<file path="config.mk">
export PLATFORM = ihp-sg13g2
export DESIGN_NAME = led_column_fetch_flat
export DESIGN_NICKNAME = d
export VERILOG_FILES = /design/src/rtl/led_column_fetch_if.sv /design/src/rtl/led_column_fetch.sv /design/src/flat_wrapper.sv
export SDC_FILE = /design/constraint.sdc
export NUM_CORES = 1
export LEC_CHECK = 0
export BUFFER_PORTS_ARGS = -buffer_cell sg13g2_buf_2
export CAP_MARGIN = 20
export CORE_MARGIN = 20
export CORE_UTILIZATION = 59
export DETAILED_ROUTE_END_ITERATION = 8
export GPL_TIMING_DRIVEN = 0
export PLACE_DENSITY_LB_ADDON = 0.25
export SYNTH_ARGS = -nofsm -noshare
export SYNTH_HDL_FRONTEND = slang
export SYNTH_SLANG_ARGS = --single-unit
</file>
<file path="constraint.sdc">
create_clock -name SDRAM_CLK -period 2.66 [get_ports SDRAM_CLK]
set_input_delay 0.399 -clock SDRAM_CLK [delete_from_list [all_inputs] [get_ports SDRAM_CLK]]
set_output_delay 0.399 -clock SDRAM_CLK [all_outputs]
set_load 0.01 [all_outputs]
</file>
<file path="src/rtl/led_column_fetch_if.sv">
// led_column_fetch_if: read-address / read-data handshake between the column fetcher (master)
// and the SDRAM arbiter (slave).
interface led_column_fetch_if #(
    parameter int unsigned ADDR_W = 24
);
    logic              readReq;
    logic [ADDR_W-1:0] address;
    logic              addressAck;
    logic              readDataValid;
    logic [15:0]       readData;

    modport master (
        output readReq,
        output address,
        input  addressAck,
        input  readDataValid,
        input  readData
    );

    modport slave (
        input  readReq,
        input  address,
        output addressAck,
        output readDataValid,
        output readData
    );
endinterface

</file>
<file path="src/rtl/led_column_fetch.sv">
// led_column_fetch: on each column strobe, reads one column of frame data from SDRAM into the LED
// driver's double-buffered line RAM. Define LED_FETCH_OVCNT_EN to add the ovCnt ignored-strobe counter.
module led_column_fetch #(
    parameter int unsigned COL_WORDS  = 128,
    parameter int unsigned NUM_COLS   = 128,
    parameter int unsigned BURST_SIZE = 8,
    parameter int unsigned ADDR_W     = 24
) (
    input  logic                        SDRAM_CLK,
    input  logic                        nReset,
    input  logic                        colStart,
    input  logic [$clog2(NUM_COLS)-1:0] colIndex,
    input  logic [ADDR_W-1:0]           frameBase,
    led_column_fetch_if.master          sdram,
    output logic                        bufWren,
    output logic [$clog2(COL_WORDS):0]  bufWrAddr,
    output logic [15:0]                 bufWrData,
    output logic                        colDone,
    output logic                        busy,
    output logic                        overrun
`ifdef LED_FETCH_OVCNT_EN
    ,
    output logic [15:0]                 ovCnt
`endif
);
    localparam int unsigned WORD_W = $clog2(COL_WORDS);
    localparam int unsigned CNT_W  = WORD_W + 1;
    localparam logic [CNT_W-1:0] LAST_ISS = CNT_W'(COL_WORDS - 1);

    if (COL_WORDS < BURST_SIZE || (COL_WORDS & (COL_WORDS - 1)) != 0 ||
        (BURST_SIZE & (BURST_SIZE - 1)) != 0) begin : gBadParams
        $error("led_column_fetch: COL_WORDS and BURST_SIZE must be powers of 2, COL_WORDS >= BURST_SIZE");
    end

    typedef enum logic [1:0] {IDLE, FETCH, DONE} state_t;

    state_t           state;
    logic [CNT_W-1:0] issCnt;
    logic [CNT_W-1:0] rxCnt;
    logic             bank;

    // Address and data sides advance independently; the column ends when every word has been written.
    always_ff @(posedge SDRAM_CLK or negedge nReset) begin
        if (!nReset) begin
            state         <= IDLE;
            issCnt        <= '0;
            rxCnt         <= '0;
            bank          <= 1'b0;
            sdram.readReq <= 1'b0;
            sdram.address <= '0;
            bufWren       <= 1'b0;
            bufWrAddr     <= '0;
            bufWrData     <= '0;
            colDone       <= 1'b0;
            busy          <= 1'b0;
            overrun       <= 1'b0;
`ifdef LED_FETCH_OVCNT_EN
            ovCnt         <= '0;
`endif
        end else begin
            bufWren <= 1'b0;
            colDone <= 1'b0;

            if (colStart && state != IDLE) begin
                overrun <= 1'b1;
`ifdef LED_FETCH_OVCNT_EN
                if (ovCnt != 16'hFFFF) ovCnt <= ovCnt + 16'd1;
`endif
            end

            case (state)
                IDLE: begin
                    if (colStart) begin
                        sdram.address <= frameBase + (ADDR_W'(colIndex) << WORD_W);
                        issCnt        <= '0;
                        rxCnt         <= '0;
                        sdram.readReq <= 1'b1;
                        busy          <= 1'b1;
                        state         <= FETCH;
                    end
                end
                FETCH: begin
                    if (sdram.readReq && sdram.addressAck) begin
                        sdram.address <= sdram.address + ADDR_W'(1);
                        issCnt        <= issCnt + CNT_W'(1);
                        if (issCnt == LAST_ISS) sdram.readReq <= 1'b0;
                    end
                    if (sdram.readDataValid && !rxCnt[WORD_W]) begin
                        bufWren   <= 1'b1;
                        bufWrAddr <= {bank, rxCnt[WORD_W-1:0]};
                        bufWrData <= sdram.readData;
                        rxCnt     <= rxCnt + CNT_W'(1);
                    end
                    // Final write was registered last cycle: hand the bank over.
                    if (rxCnt[WORD_W]) begin
                        sdram.readReq <= 1'b0;
                        colDone       <= 1'b1;
                        bank          <= ~bank;
                        state         <= DONE;
                    end
                end
                DONE: begin
                    busy  <= 1'b0;
                    state <= IDLE;
                end
                default: state <= IDLE;
            endcase
        end
    end
endmodule

</file>
<file path="src/flat_wrapper.sv">
// flat-port wrapper written by rule: the top's interface ports become plain ports
module led_column_fetch_flat 
#(
    parameter int unsigned COL_WORDS  = 128,
    parameter int unsigned NUM_COLS   = 128,
    parameter int unsigned BURST_SIZE = 8,
    parameter int unsigned ADDR_W     = 24
)
  (SDRAM_CLK, nReset, colStart, colIndex, frameBase, bufWren, bufWrAddr, bufWrData, colDone, busy, overrun, sdram_readReq, sdram_address, sdram_addressAck, sdram_readDataValid, sdram_readData);
  led_column_fetch_if #(.ADDR_W(ADDR_W)) sdram_i ();
  input  logic SDRAM_CLK;
  input  logic nReset;
  input  logic colStart;
  input  logic [$clog2(NUM_COLS)-1:0] colIndex;
  input  logic [ADDR_W-1:0] frameBase;
  output logic bufWren;
  output logic [$clog2(COL_WORDS):0] bufWrAddr;
  output logic [15:0] bufWrData;
  output logic colDone;
  output logic busy;
  output logic overrun;
  output wire logic [$bits(sdram_i.readReq)-1:0] sdram_readReq;
  output wire logic [$bits(sdram_i.address)-1:0] sdram_address;
  input wire logic [$bits(sdram_i.addressAck)-1:0] sdram_addressAck;
  input wire logic [$bits(sdram_i.readDataValid)-1:0] sdram_readDataValid;
  input wire logic [$bits(sdram_i.readData)-1:0] sdram_readData;
  assign sdram_readReq = sdram_i.readReq;
  assign sdram_address = sdram_i.address;
  assign sdram_i.addressAck = sdram_addressAck;
  assign sdram_i.readDataValid = sdram_readDataValid;
  assign sdram_i.readData = sdram_readData;
  led_column_fetch #(.COL_WORDS(COL_WORDS), .NUM_COLS(NUM_COLS), .BURST_SIZE(BURST_SIZE), .ADDR_W(ADDR_W)) u_core (.SDRAM_CLK(SDRAM_CLK), .nReset(nReset), .colStart(colStart), .colIndex(colIndex), .frameBase(frameBase), .sdram(sdram_i), .bufWren(bufWren), .bufWrAddr(bufWrAddr), .bufWrData(bufWrData), .colDone(colDone), .busy(busy), .overrun(overrun));
endmodule
</file>
* Word level (Yosys, flattened, before mapping) *
Index checks and enable logic that the tools add are counted.

operators by class
  $add $sub $neg = 4
  equal/unequal tests = 9
  mux-type cells = 21
  bitwise operators = 1
  reduce and logical (&&, ||, !) cells = 15

operators with widths
  cell                     count
  $mux W24                 2
  $pmux W24 S2             1
  $pmux W8 S2              2
  $add A24 B1 Y24 const B  1
  $add A24 B14 Y24         1
  $mux W8                  3
  $add A8 B1 Y8 const B    2
  $eq A8 B7 Y1 const B     1
  $mux W1                  8
  $reduce_and A2 Y1        4
  $ne A2 B1 Y1 const B     3
  $ne A3 B1 Y1 const B     2
  $reduce_and A3 Y1        2
  $reduce_bool A2 Y1       3
  $mux W2                  2
  $pmux W1 S2              2
  $pmux W2 S2              1
  $reduce_and A4 Y1        1
  $logic_and A1 B1 Y1      3
  $eq A2 B1 Y1 const B     1
  $eq A2 B2 Y1 const B     1
  $logic_not A2 Y1         1
  $ne A2 B2 Y1 const B     1
  $logic_not A1 Y1         1
  $not A1 Y1               1

word-level totals
  flip-flop bits (word level) = 72
  output and inout port bits = 53
  logic and storage cells = 62

* Logic depth before layout (Yosys ltp) *
Gate-level depths: netlist of the first run.

  depth in word-level cells = 5
  depth in mapped cells = 9

* Worst setup path before layout of the first run *
Ideal clock, no wire load.

  path type = in2reg
  start point = in frameBase[7]
  end point = reg u_core.sdram.address[19] (netlist name)
  arrival = 1.465 ns
  required time = 2.521 ns
  path slack = 1.056 ns
  stages = 9
  buffers on the path = 2
  cells stage by stage = nand3_1 -> a221oi_1 -> o21ai_1 -> buf_4 -> a221oi_1 -> buf_4 -> nand3_1 -> xor2_1 -> a221oi_1

between the ends
  longest elaborated chain between the ends = 3

ends and longest elaborated chain
  element           RTL line                RTL
  from (decl)       flat_wrapper.sv:15      input logic [ADDR_W-1:0] frameBase;
  $add A24 B14 Y24  led_column_fetch.sv:74  sdram.address <= frameBase + (ADDR_W'(colIndex) << WORD_W);
  $mux W24          led_column_fetch.sv:73  if (colStart) begin
  $pmux W24 S2      led_column_fetch.sv:71  case (state)

No other way between the ends. The select of a mux whose other input is x is not followed.
A chain may end at the register's enable or synchronous reset.

* Worst setup path in the final report of the first run *
  start point = reg u_core.state[1]
  end point = reg u_core.bufWrData[6]

between the ends
  longest elaborated chain between the ends = 2

ends and longest elaborated chain
  element                      RTL line                RTL
  from (decl)                  led_column_fetch.sv:37  state_t state;
  from (signal assigned)       led_column_fetch.sv:45  state <= IDLE;
  from (signal assigned)       led_column_fetch.sv:79  state <= FETCH;
  from (signal assigned)       led_column_fetch.sv:99  state <= DONE;
  $eq A2 B1 Y1                 led_column_fetch.sv:71
  $reduce_and A2 Y1 (no line)  n/a
  to (signal assigned)         led_column_fetch.sv:91  bufWrData <= sdram.readData;
  to (decl)                    led_column_fetch.sv:17  output logic [15:0] bufWrData,

No other way between the ends.

==> flow_summary.json, run 1 <==
{
  "status": "complete, but fails checks",
  "violations": "max-fanout violations",
  "ctsRootBufferMaster": "buf_4",
  "register_area_sq_um": 3530,
  "synthesis.area_sq_um": 7130,
  "wire_per_inst_um": 26.9,
  "gp_congestion": 0.553,
  "drtPass1Iterations": 4,
  "crit_arrival_ns": 2.05,
  "multi_input_area_sq_um": 3250,
  "ys_ff_latch": 72,
  "fin_crit_ns": 1.83,
  "start_util_pct": 61.5,
  "routed_via_density": 6.31,
  "drv_fanout": 1,
  "rrSetupSlack_ns": 0.83,
  "synth_area_leaders": "dfrbpq_1, mux2_1, o21ai_1, a21oi_1, nor2_1",
  "peakVddDrop_mv": 5.26,
  "hold_violations": 0,
  "grt_pass1_vias": 3679,
  "seq_area_frac_synth_pct": 49.5,
  "synth_area_per_cell_sq_um": 16.5,
  "fmax_ghz": 0.546,
  "fillers": 525,
  "start_kind": "register",
  "wl_metal3_mm": 6.46,
  "metal2_length_mm": 8.89,
  "hold_depth": 3,
  "num_vias": 3719,
  "dp_cells": 564,
  "drc_errors": 0,
  "nWellTaps": 0,
  "yosysUniqueCellTypes": 30,
  "clkSlewWorstSetupHoldPaths_ns": 0.03,
  "rr_worst_depth": 10,
  "wl_metal4_um": 512,
  "worstSkewPairLatency_ns": 0.34,
  "tritoncts": "done",
  "core.rowCount": 28,
  "post-dp-hpwl_mm": 12.8,
  "numCtsBuffers": 17,
  "die_area_sq_um": 22500,
  "rsz0062_at_grt": "no",
  "grt_start_max_net_pins": 17,
  "diodes": 0,
  "syn_to_final_growth_pct": 22.0,
  "core-area_sq_um": 11600,
  "tightest_slew_ns": 0.330,
  "cts_sinks": 72,
  "ys.flop_type": "dfrbpq_1",
  "finClkSkew_ns": 0.00740,
  "worstPathMaxFanout": 8,
  "worstReg2RegEnd": "u_core.bufWrData[6]",
  "path_class": "reg2reg",
  "grt_antenna_before_repair": 0,
  "grt_pass1_wl_mm": 24.4,
  "layout.nets": 635,
  "overflow": 0,
  "fin_crit_sh_pct": 68.8,
  "post_route_cells_drive_above_1_share_pct": 22.1,
  "maxSlewHeadroom_pct": 86.8,
  "yosys_warnings": 1,
  "yosysTopAreaCell": "dfrbpq_1",
  "final_cells": 589,
  "p_per_area_nw_per_um2": 466,
  "fin_hold_ws_ns": 0.231,
  "io_buffers": 101,
  "synthesis.nets": 485,
  "tns_ns": 0,
  "required_ns": 2.88,
  "die_h_um": 150,
  "setup_viol": 0,
  "hold_path_end": "u_core.sdram.address[0]",
  "finalMaxSlewViolations": 0,
  "ant_nets": 0,
  "postSynthCellCount": 433,
  "clock_path_buffers": 2,
  "drt_iter0_markers": 246,
  "drv_cap": 0,
  "wl_mm": 15.9,
  "hold_path_class": "in2reg",
  "holdBufCountCts": 0,
  "grt_usage_pct": 9.76,
  "synth.top_cells.by_count": "dfrbpq_1, o21ai_1, nor2_1",
  "leakage_nw": 236,
  "die_w_um": 150,
  "cts_resized": 0,
  "cp-end-kind": "register",
  "h-tree-depth": 4,
  "cts_setup_buffers": 0,
  "synth.top_cell.area_share_pct": 49.5,
  "r2r_start": "u_core.state[1]",
  "io_pins": 105,
  "min-delay-start": "frameBase[0]",
  "yosysMostFrequentCell": "dfrbpq_1"
}
==> routing by layer <==
metal	vias up	global-route usage (%)	part of all wire, %
Metal1	1891	-	-
Metal2	1717	26.3	56
Metal3	111	14.2	41
Metal4	0	0.0417	3.2
Metal5	-	0	0
==> state kept, by name (all words and copies together), names as in the netlist <==
| name | count |
|---|---|
| u_core.bank | 1 |
| u_core.colDone | 1 |
| u_core.state | 2 |
| u_core.rxCnt | 8 |
| u_core.sdram.readReq | 1 |
| u_core.bufWrAddr | 8 |
| u_core.bufWrData | 16 |
| u_core.sdram.address | 24 |
| u_core.bufWren | 1 |
| u_core.busy | 1 |
| u_core.overrun | 1 |
| u_core.issCnt | 8 |
==> how the worst max path moves through the flow <==
stage	start	slack, ns	to
floorplan	frameBase[7]	1.06	u_core.sdram.address[19]
global placement	frameBase[7]	0.86	u_core.sdram.address[23]
detailed placement	frameBase[7]	0.53	u_core.sdram.address[19]
CTS	u_core.state[1]	0.82	u_core.bufWrData[7]
global route	u_core.state[1]	0.67	u_core.bufWrData[1]
finish	u_core.state[1]	0.83	u_core.bufWrData[6]
==> critical path: stages, from the launching register on <==
cell	delay (ns)
dfrbpq_1	0.17
buf_1	0.14
nand2b_1	0.12
buf_1	0.18
nor2_1	0.13
and2_1	0.14
buf_2	0.10
buf_1	0.18
buf_2	0.15
buf_1	0.20
mux2_1	0.20
==> layout make-up <==
type                            count  area share, %
Clock inverter                      8          0.501
Clock buffer                       17           4.51
Multi-Input combinational cell    311           37.3
Inverter                           21           1.31
Timing Repair Buffer              131           13.0
Sequential cell                    72           40.6
Buffer                             29           2.73
==> through the flow <==
step | area (sq um) | power, W | util, % | setup slack (ns)
after detailed placement | 8260 | 0.00330 | 71.3 | 0.535
after global routing | 8700 | 0.00425 | 75.1 | 0.667
after CTS | 8700 | 0.00407 | 75.1 | 0.824
after global placement | 8040 | 0.00320 | 69.4 | 0.859
final | 8700 | 0.00405 | 75.1 | 0.830
after floorplan | 7130 | 0.00276 | - | 1.06
==> report_power, final <==
group	switching, W	internal, W
Combinational	0.000642	0.000498
Clock	0.000300	0.000462
Sequential	0.000202	0.00195
==> kinds of logic after synthesis <==
family	after synthesis	synth area share, %
buffers and inverters	50	4.94
AND/OR/NAND/NOR	150	18.7
XOR/XNOR	27	5.50
flip-flops	72	49.5
AO/OA/AOI/OAI	109	15.0
multiplexers	25	6.37
==> layout by cell type (no fill, tap or decap), types with 15 or more instances in the layout <==
master / instances
xor2_1: 15
inv_1: 29
o21ai_1: 49
nor2_1: 42
buf_2: 108
buf_1: 50
buf_8: 16
dfrbpq_1: 72
nand2_1: 30
mux2_1: 25
nand3_1: 24
a21oi_1: 34
(Power assumes the default switching activity.)
==> inputs of run 2 (changes only) <==
- CORE_UTILIZATION: 59 -> 54
- clock period: 2.66 -> 1.7 ns (I/O delays scaled with it)
==> run 2 against run 1 <==
The run still ends with max-fanout violations unresolved. Register-to-register slack worse by 0.73 ns. Total power rose by 57%. Worst setup slack worse by 0.73 ns. Via count is 2.7% lower. Worst hold slack got worse by 0.14 ns. Cell count rose by 0.34%. Clock power rose by 56%. Routed wire length is 0.32% higher. Critical path type unchanged. Critical endpoint is now u_core.sdram.address[3].
==> flow_summary.json, run 2 (synthesis results as in run 1) <==
{
  "worst-path-stages": 10,
  "crit_family": "buffers and inverters",
  "grt-busiest-layer": "Metal2",
  "rrSetupSlack_ns": 0.10,
  "core.rowCount": 29,
  "setup_viol": 0,
  "grt_usage_pct": 9.06,
  "core-area_sq_um": 12600,
  "start_kind": "register",
  "drtPass1Iterations": 4,
  "grt_antenna_before_repair": 0,
  "clock_path_buffers": 2,
  "diodes": 0,
  "crit_arrival_ns": 1.80,
  "numCtsBuffers": 17,
  "layout.nets": 637,
  "seqPwrFrac_pct": 52.7,
  "hold_path_end": "u_core.sdram.address[0]",
  "maxSlewHeadroom_pct": 87.5,
  "layout_commonest_cell": "buf_2",
  "peakVddDrop_mv": 7.63,
  "die_h_um": 155,
  "tns_ns": 0,
  "fin_crit_sh_pct": 93.9,
  "layout_common_cells": "buf_2, dfrbpq_1, o21ai_1",
  "clkPwrFrac_pct": 18.7,
  "path_class": "reg2reg",
  "drv_fanout": 1,
  "h-tree-depth": 4,
  "nWellTaps": 0,
  "grt_pass1_vias": 3713,
  "p_switching_w": 0.00179,
  "rr_worst_depth": 10,
  "required_ns": 1.90,
  "worst-path-buf-inv": 6,
  "wl_metal3_mm": 6.54,
  "p_sw_share_pct": 28.2,
  "grt_pass1_wl_mm": 24.6,
  "io_buffers": 101,
  "path_cells": "buf_1, inv_1, nand2_1, a21oi_1, buf_1, buf_1, buf_1, buf_1, o21ai_1, a22oi_1",
  "worstSkewPairLatency_ns": 0.33,
  "largest_register": "u_core.sdram.address",
  "rsz0062_at_grt": "no",
  "wire_per_inst_um": 26.9,
  "reg_top3": "u_core.sdram.address x24, u_core.bufWrData x16",
  "use_metal3_pct": 13.3,
  "leakage_nw": 296,
  "final_cells": 591,
  "tightest_slew_ns": 0.313,
  "start_util_pct": 56.7,
  "routed_via_density": 6.12,
  "io_pins": 105,
  "grt_start_max_net_pins": 17,
  "metal2_length_mm": 8.67,
  "tritoncts": "done",
  "clkSlewWorstSetupHoldPaths_ns": 0.03,
  "fin_ws_ns": 0.103,
  "gp_congestion": 0.549,
  "min-delay-start": "frameBase[0]",
  "wl_mm": 15.9,
  "die_w_um": 155,
  "cts_sinks": 72,
  "hold_depth": 3,
  "violations": "max-fanout violations",
  "finClkSkew_ns": 0.00790,
  "cp_slowest_stage_delay_ns": 0.22,
  "hold_violations": 0,
  "post_route_cells_drive_above_1_share_pct": 23.9,
  "fin_crit_ns": 1.60,
  "drv_cap": 0,
  "drc_errors": 0,
  "internal_power_w": 0.00458,
  "fin_hold_ws_ns": 0.0904,
  "ant_nets": 0,
  "post-dp-hpwl_mm": 12.8,
  "critPathMostFrequentCell": "buf_1",
  "metal2_usage_pct": 24.1,
  "overflow": 0,
  "cpMaxStageDelayCell": "buf_1",
  "worstReg2RegEnd": "u_core.sdram.address[3]",
  "status": "complete, but fails checks",
  "holdBufCountCts": 0,
  "worstPathMaxFanout": 8,
  "fillers": 598,
  "wl_metal4_um": 700,
  "hold_path_class": "in2reg",
  "syn_to_final_growth_pct": 22.8,
  "comb_power_share_pct": 28.6,
  "utilization_pct": 69.6,
  "p_per_area_nw_per_um2": 728,
  "finalMaxSlewViolations": 0,
  "grt.metal4_usage_pct": 0.212,
  "ctsRootBufferMaster": "buf_4",
  "num_vias": 3618,
  "fmax_ghz": 0.626,
  "drt_iter0_markers": 219,
  "cp-end-kind": "register",
  "r2r_start": "u_core.state[0]",
  "dp_cells": 564,
  "post-place-ws_ns": -0.315,
  "largest_reg_flops": 24,
  "die_area_sq_um": 24000
}
-- run 2: cell types whose count changed in the layout (fill, tap and decap cells not counted) --
cell,change
buf_2,+8
buf_1,-8
nor4_2,+1
nor4_1,-1
buf_4,+2
-- run 2: cell type report --
type | instances | area [sq um] | share of cell area [%]
Buffer | 28 | 232 | 2.65
Clock buffer | 17 | 392 | 4.48
Clock inverter | 8 | 43.5 | 0.498
Inverter | 21 | 114 | 1.31
Multi-Input combinational cell | 311 | 3260 | 37.2
Sequential cell | 72 | 3530 | 40.3
Timing Repair Buffer | 134 | 1180 | 13.5
-- run 2: layer usage --
layer	vias to the layer above	part of all wire [%]
Metal3	103	41
Metal4	0	4.4
Metal1	1886	-
Metal5	-	0
Metal2	1629	54
-- run 2: power by group through the flow --
stage | clock (W) | combinational [W] | sequential [W]
after floorplan | 0 | 0.000917 | 0.00340
after global placement | 0 | 0.00166 | 0.00335
after detailed placement | 0 | 0.00179 | 0.00338
after CTS | 0.00121 | 0.00180 | 0.00336
after global routing | 0.00128 | 0.00200 | 0.00341
final | 0.00119 | 0.00182 | 0.00336
-- run 2: stage by stage --
stage | power (W) | area [sq um]
2_1_floorplan | 0.00432 | 7130
5_1_grt | 0.00668 | 8750
6_report | 0.00637 | 8750
4_1_cts | 0.00636 | 8700
3_3_place_gp | 0.00501 | 8040
3_5_place_dp | 0.00516 | 8260
-- run 2: worst max path at each step --
stage,start,end
after floorplan,frameBase[7],u_core.sdram.address[19]
after global placement,frameBase[7],u_core.sdram.address[23]
after detailed placement,frameBase[7],u_core.sdram.address[19]
after CTS,frameBase[7],u_core.sdram.address[19]
after global routing,u_core.state[0],u_core.sdram.address[3]
final,u_core.state[0],u_core.sdram.address[3]
-- run 2: worst min-delay path: stages --
cell and delay, ns:
buf_2 0.06, nand3_1 0.04, nand2_1 0.04
-- run 2: repair_timing --
action	CTS	global route
setup buffers	0	3
endpoints found under the setup margin	16	31
gates resized for setup	3	9
gates cloned	0	0
pin swaps	0	5
==> inputs of run 3 (changes only) <==
- ABC_AREA: not set -> 1
==> run 3 against run 2 <==
The flow finishes with violations (max-fanout violations, negative setup slack). Sequential power hardly changed. Clock power hardly changed. Combinational power is 7% higher. Worst hold slack better by 0.021 ns. Global-route usage is 0.97 points higher. Flip-flop and latch count stayed put. Fmax is 12% lower. Via count is 7.8% higher. Critical path depth is 8 higher. Cell count is 11% higher. Core utilization is 6.5 points higher. Synthesized cell count is 0.23% higher. Critical path type unchanged.
==> flow_summary.json, run 3 <==
{
  "ys_ff_latch": 72,
  "register_area_sq_um": 3530,
  "io_pins": 105,
  "leakage_nw": 244,
  "synth_area_per_cell_sq_um": 15.5,
  "rr_worst_depth": 18,
  "cp_slowest_stage_delay_ns": 0.19,
  "fin_area_sq_um": 8960,
  "io_buffers": 104,
  "hold_violations": 0,
  "start_kind": "register",
  "status": "complete, but fails checks",
  "grt_antenna_before_repair": 0,
  "clock_path_buffers": 2,
  "rrSetupSlack_ns": -0.12,
  "cp-end-kind": "register",
  "grt_pass1_wl_mm": 26.2,
  "placedInstanceArea_sq_um": 7890,
  "drv_cap": 0,
  "postSynthCellCount": 434,
  "synth-compound-area-share_pct": 12.6,
  "gp_congestion": 0.538,
  "post_route_cells_drive_above_1_share_pct": 27.1,
  "rsz0062_at_grt": "yes",
  "overflow": 0,
  "diodes": 0,
  "wl_mm": 17.0,
  "yosysUniqueCellTypes": 29,
  "synthesis.area_sq_um": 6750,
  "drt_iter0_markers": 260,
  "post-place-ws_ns": -0.392,
  "die_w_um": 152,
  "h-tree-depth": 4,
  "fin_crit_ns": 1.82,
  "ctsRootBufferMaster": "buf_4",
  "fillers": 497,
  "worstSkewPairLatency_ns": 0.33,
  "critPathMostFrequentCell": "nand2_2",
  "layout_common_cells": "buf_2, buf_1, inv_1",
  "synth.top_cell.area_share_pct": 52.3,
  "yosysTopAreaCell": "dfrbpq_1",
  "crit_arrival_ns": 2.03,
  "cts_sinks": 72,
  "tightest_slew_ns": 0.261,
  "r2r_start": "u_core.sdram.address[1]",
  "clkSlewWorstSetupHoldPaths_ns": 0.03,
  "yosysMostFrequentCell": "dfrbpq_1",
  "routed_via_density": 5.95,
  "ant_nets": 0,
  "fin_ws_ns": -0.117,
  "synthesis.nets": 486,
  "maxSlewHeadroom_pct": 89.6,
  "synth_area_leaders": "dfrbpq_1, nand2_1, inv_1, mux2_1, nor2_1",
  "path_cells": "nand2_2, nor2_2, nand2_2, nor2_2, nand2_2, nor2_2, nand2_2, nor2_2, nand2_2, nor2_2, buf_1, nand2_2, nor2_2, nand2_2, nor3_2, o21ai_1, o21ai_1, mux2_1",
  "ys.flop_type": "dfrbpq_1",
  "seq_area_frac_synth_pct": 52.3,
  "fin_crit_sh_pct": 107,
  "cp-endpoint": "u_core.sdram.address[17]",
  "layout.nets": 702,
  "p_per_area_nw_per_um2": 723,
  "start_util_pct": 57.3,
  "tritoncts": "done",
  "grt_pass1_vias": 3842,
  "syn_to_final_growth_pct": 32.8,
  "nWellTaps": 0,
  "die_h_um": 152,
  "required_ns": 1.91,
  "layout_commonest_cell": "buf_2",
  "grt_usage_pct": 10.0,
  "finClkSkew_ns": 0.00440,
  "drv_fanout": 1,
  "wire_per_inst_um": 25.9,
  "core.rowCount": 28,
  "synthMuxAreaShare_pct": 4.84,
  "worstPathMaxFanout": 3,
  "num_vias": 3900,
  "path_class": "reg2reg",
  "violations": "max-fanout violations, negative setup slack",
  "drtPass1Iterations": 4,
  "startpoint": "u_core.sdram.address[1]",
  "synth_comb_area_leader": "simple AND/OR/NAND/NOR gates",
  "numCtsBuffers": 17,
  "yosys.area_share.simple_pct": 20.4,
  "yosys_warnings": 1,
  "hold_path_class": "in2reg",
  "largest_register": "u_core.sdram.address",
  "worstReg2RegEnd": "u_core.sdram.address[17]",
  "min-delay-start": "sdram_readDataValid",
  "fmax_ghz": 0.550,
  "setup_viol": 8,
  "cpMaxStageDelayCell": "dfrbpq_2",
  "die_area_sq_um": 23000,
  "synth_xor_area_share_pct": 2.58,
  "peakVddDrop_mv": 8.02,
  "synth.top_cells.by_count": "dfrbpq_1, inv_1, nand2_1",
  "holdBufCountCts": 0,
  "finalMaxSlewViolations": 0,
  "multi_input_area_sq_um": 2830,
  "drc_errors": 0,
  "reg_top3": "u_core.sdram.address x24, u_core.bufWrData x16",
  "grt_start_max_net_pins": 17,
  "core-area_sq_um": 11800,
  "largest_reg_flops": 24,
  "post-dp-hpwl_mm": 12.2
}
run 3: cell types whose count changed after synthesis, moves of 6 or more:
cell and change:
nand3_1 -6, o21ai_1 -23, nand2_2 +8, xor2_1 -10, mux2_1 -7, nor3_1 +8, buf_1 -11, nand2_1 +27
inv_1 +46, buf_2 -7
run 3: worst min-delay path by stage:
stage,end,cells past startpoint
global route,u_core.bufWrData[12],2
global placement,u_core.overrun,1
finish,u_core.bufWren,3
detailed placement,u_core.overrun,1
CTS,u_core.sdram.address[1],3
floorplan,u_core.rxCnt[1],2
run 3: power breakdown:
group / switching [W] / internal (W) / total, W
combinational: 0.00113 / 0.000818 / 0.00194
sequential: 0.000254 / 0.00309 / 0.00334
clock: 0.000477 / 0.000722 / 0.00120
run 3: through the flow:
stage / util [%] / setup TNS, ns / power, W / hold slack (ns) / cells
after global routing: 76.0 / -1.64 / 0.00680 / 0.0921 / 656
after floorplan: - / -0.0360 / 0.00427 / 0.264 / 434
after CTS: 75.5 / -0.00449 / 0.00639 / 0.100 / 660
after detailed placement: 66.9 / -3.45 / 0.00508 / 0.275 / 565
final: 76.0 / -0.547 / 0.00648 / 0.111 / 656
after global placement: 65.3 / -1.49 / 0.00494 / 0.273 / 538
run 3: metal layers:
layer	vias up	track usage, %	wire length, um
Metal1	1922	-	-
Metal4	0	0.374	1150
Metal5	-	0	0
Metal2	1773	26.7	9130
Metal3	205	14.6	6730
run 3: repair_timing:
item	4_1_cts	5_1_grt
gates resized for setup	18	19
hold endpoints to repair	0	0
setup buffers	70	22
endpoints found under the setup margin	21	47
pin swaps	10	30
run 3: cell families (layout without fill, tap and decap cells):
kind of cell,after synthesis,count (layout)
buffers and inverters,80,302
AO/OA/AOI/OAI,86,86
XOR/XNOR,12,12
multiplexers,18,18
flip-flops,72,72
AND/OR/NAND/NOR,166,166
run 3: worst max-delay path: cells and delay by family (launching register included):
| family | cells | cell delay [ns] |
|---|---|---|
| muxes | 1 | 0.12 |
| AOI/OAI and AO/OA | 2 | 0.18 |
| and+or+nand+nor | 14 | 1.12 |
| buffers and inverters | 1 | 0.08 |
| DFF | 1 | 0.19 |
run 3: area by class of cell:
| cell class | instances | area share [%] |
|---|---|---|
| Inverter | 68 | 4.21 |
| Buffer | 12 | 1.32 |
| Timing Repair Buffer | 197 | 18.6 |
| Sequential cell | 72 | 39.4 |
| Clock buffer | 17 | 4.37 |
| Clock inverter | 8 | 0.486 |
| Multi-Input combinational cell | 282 | 31.6 |
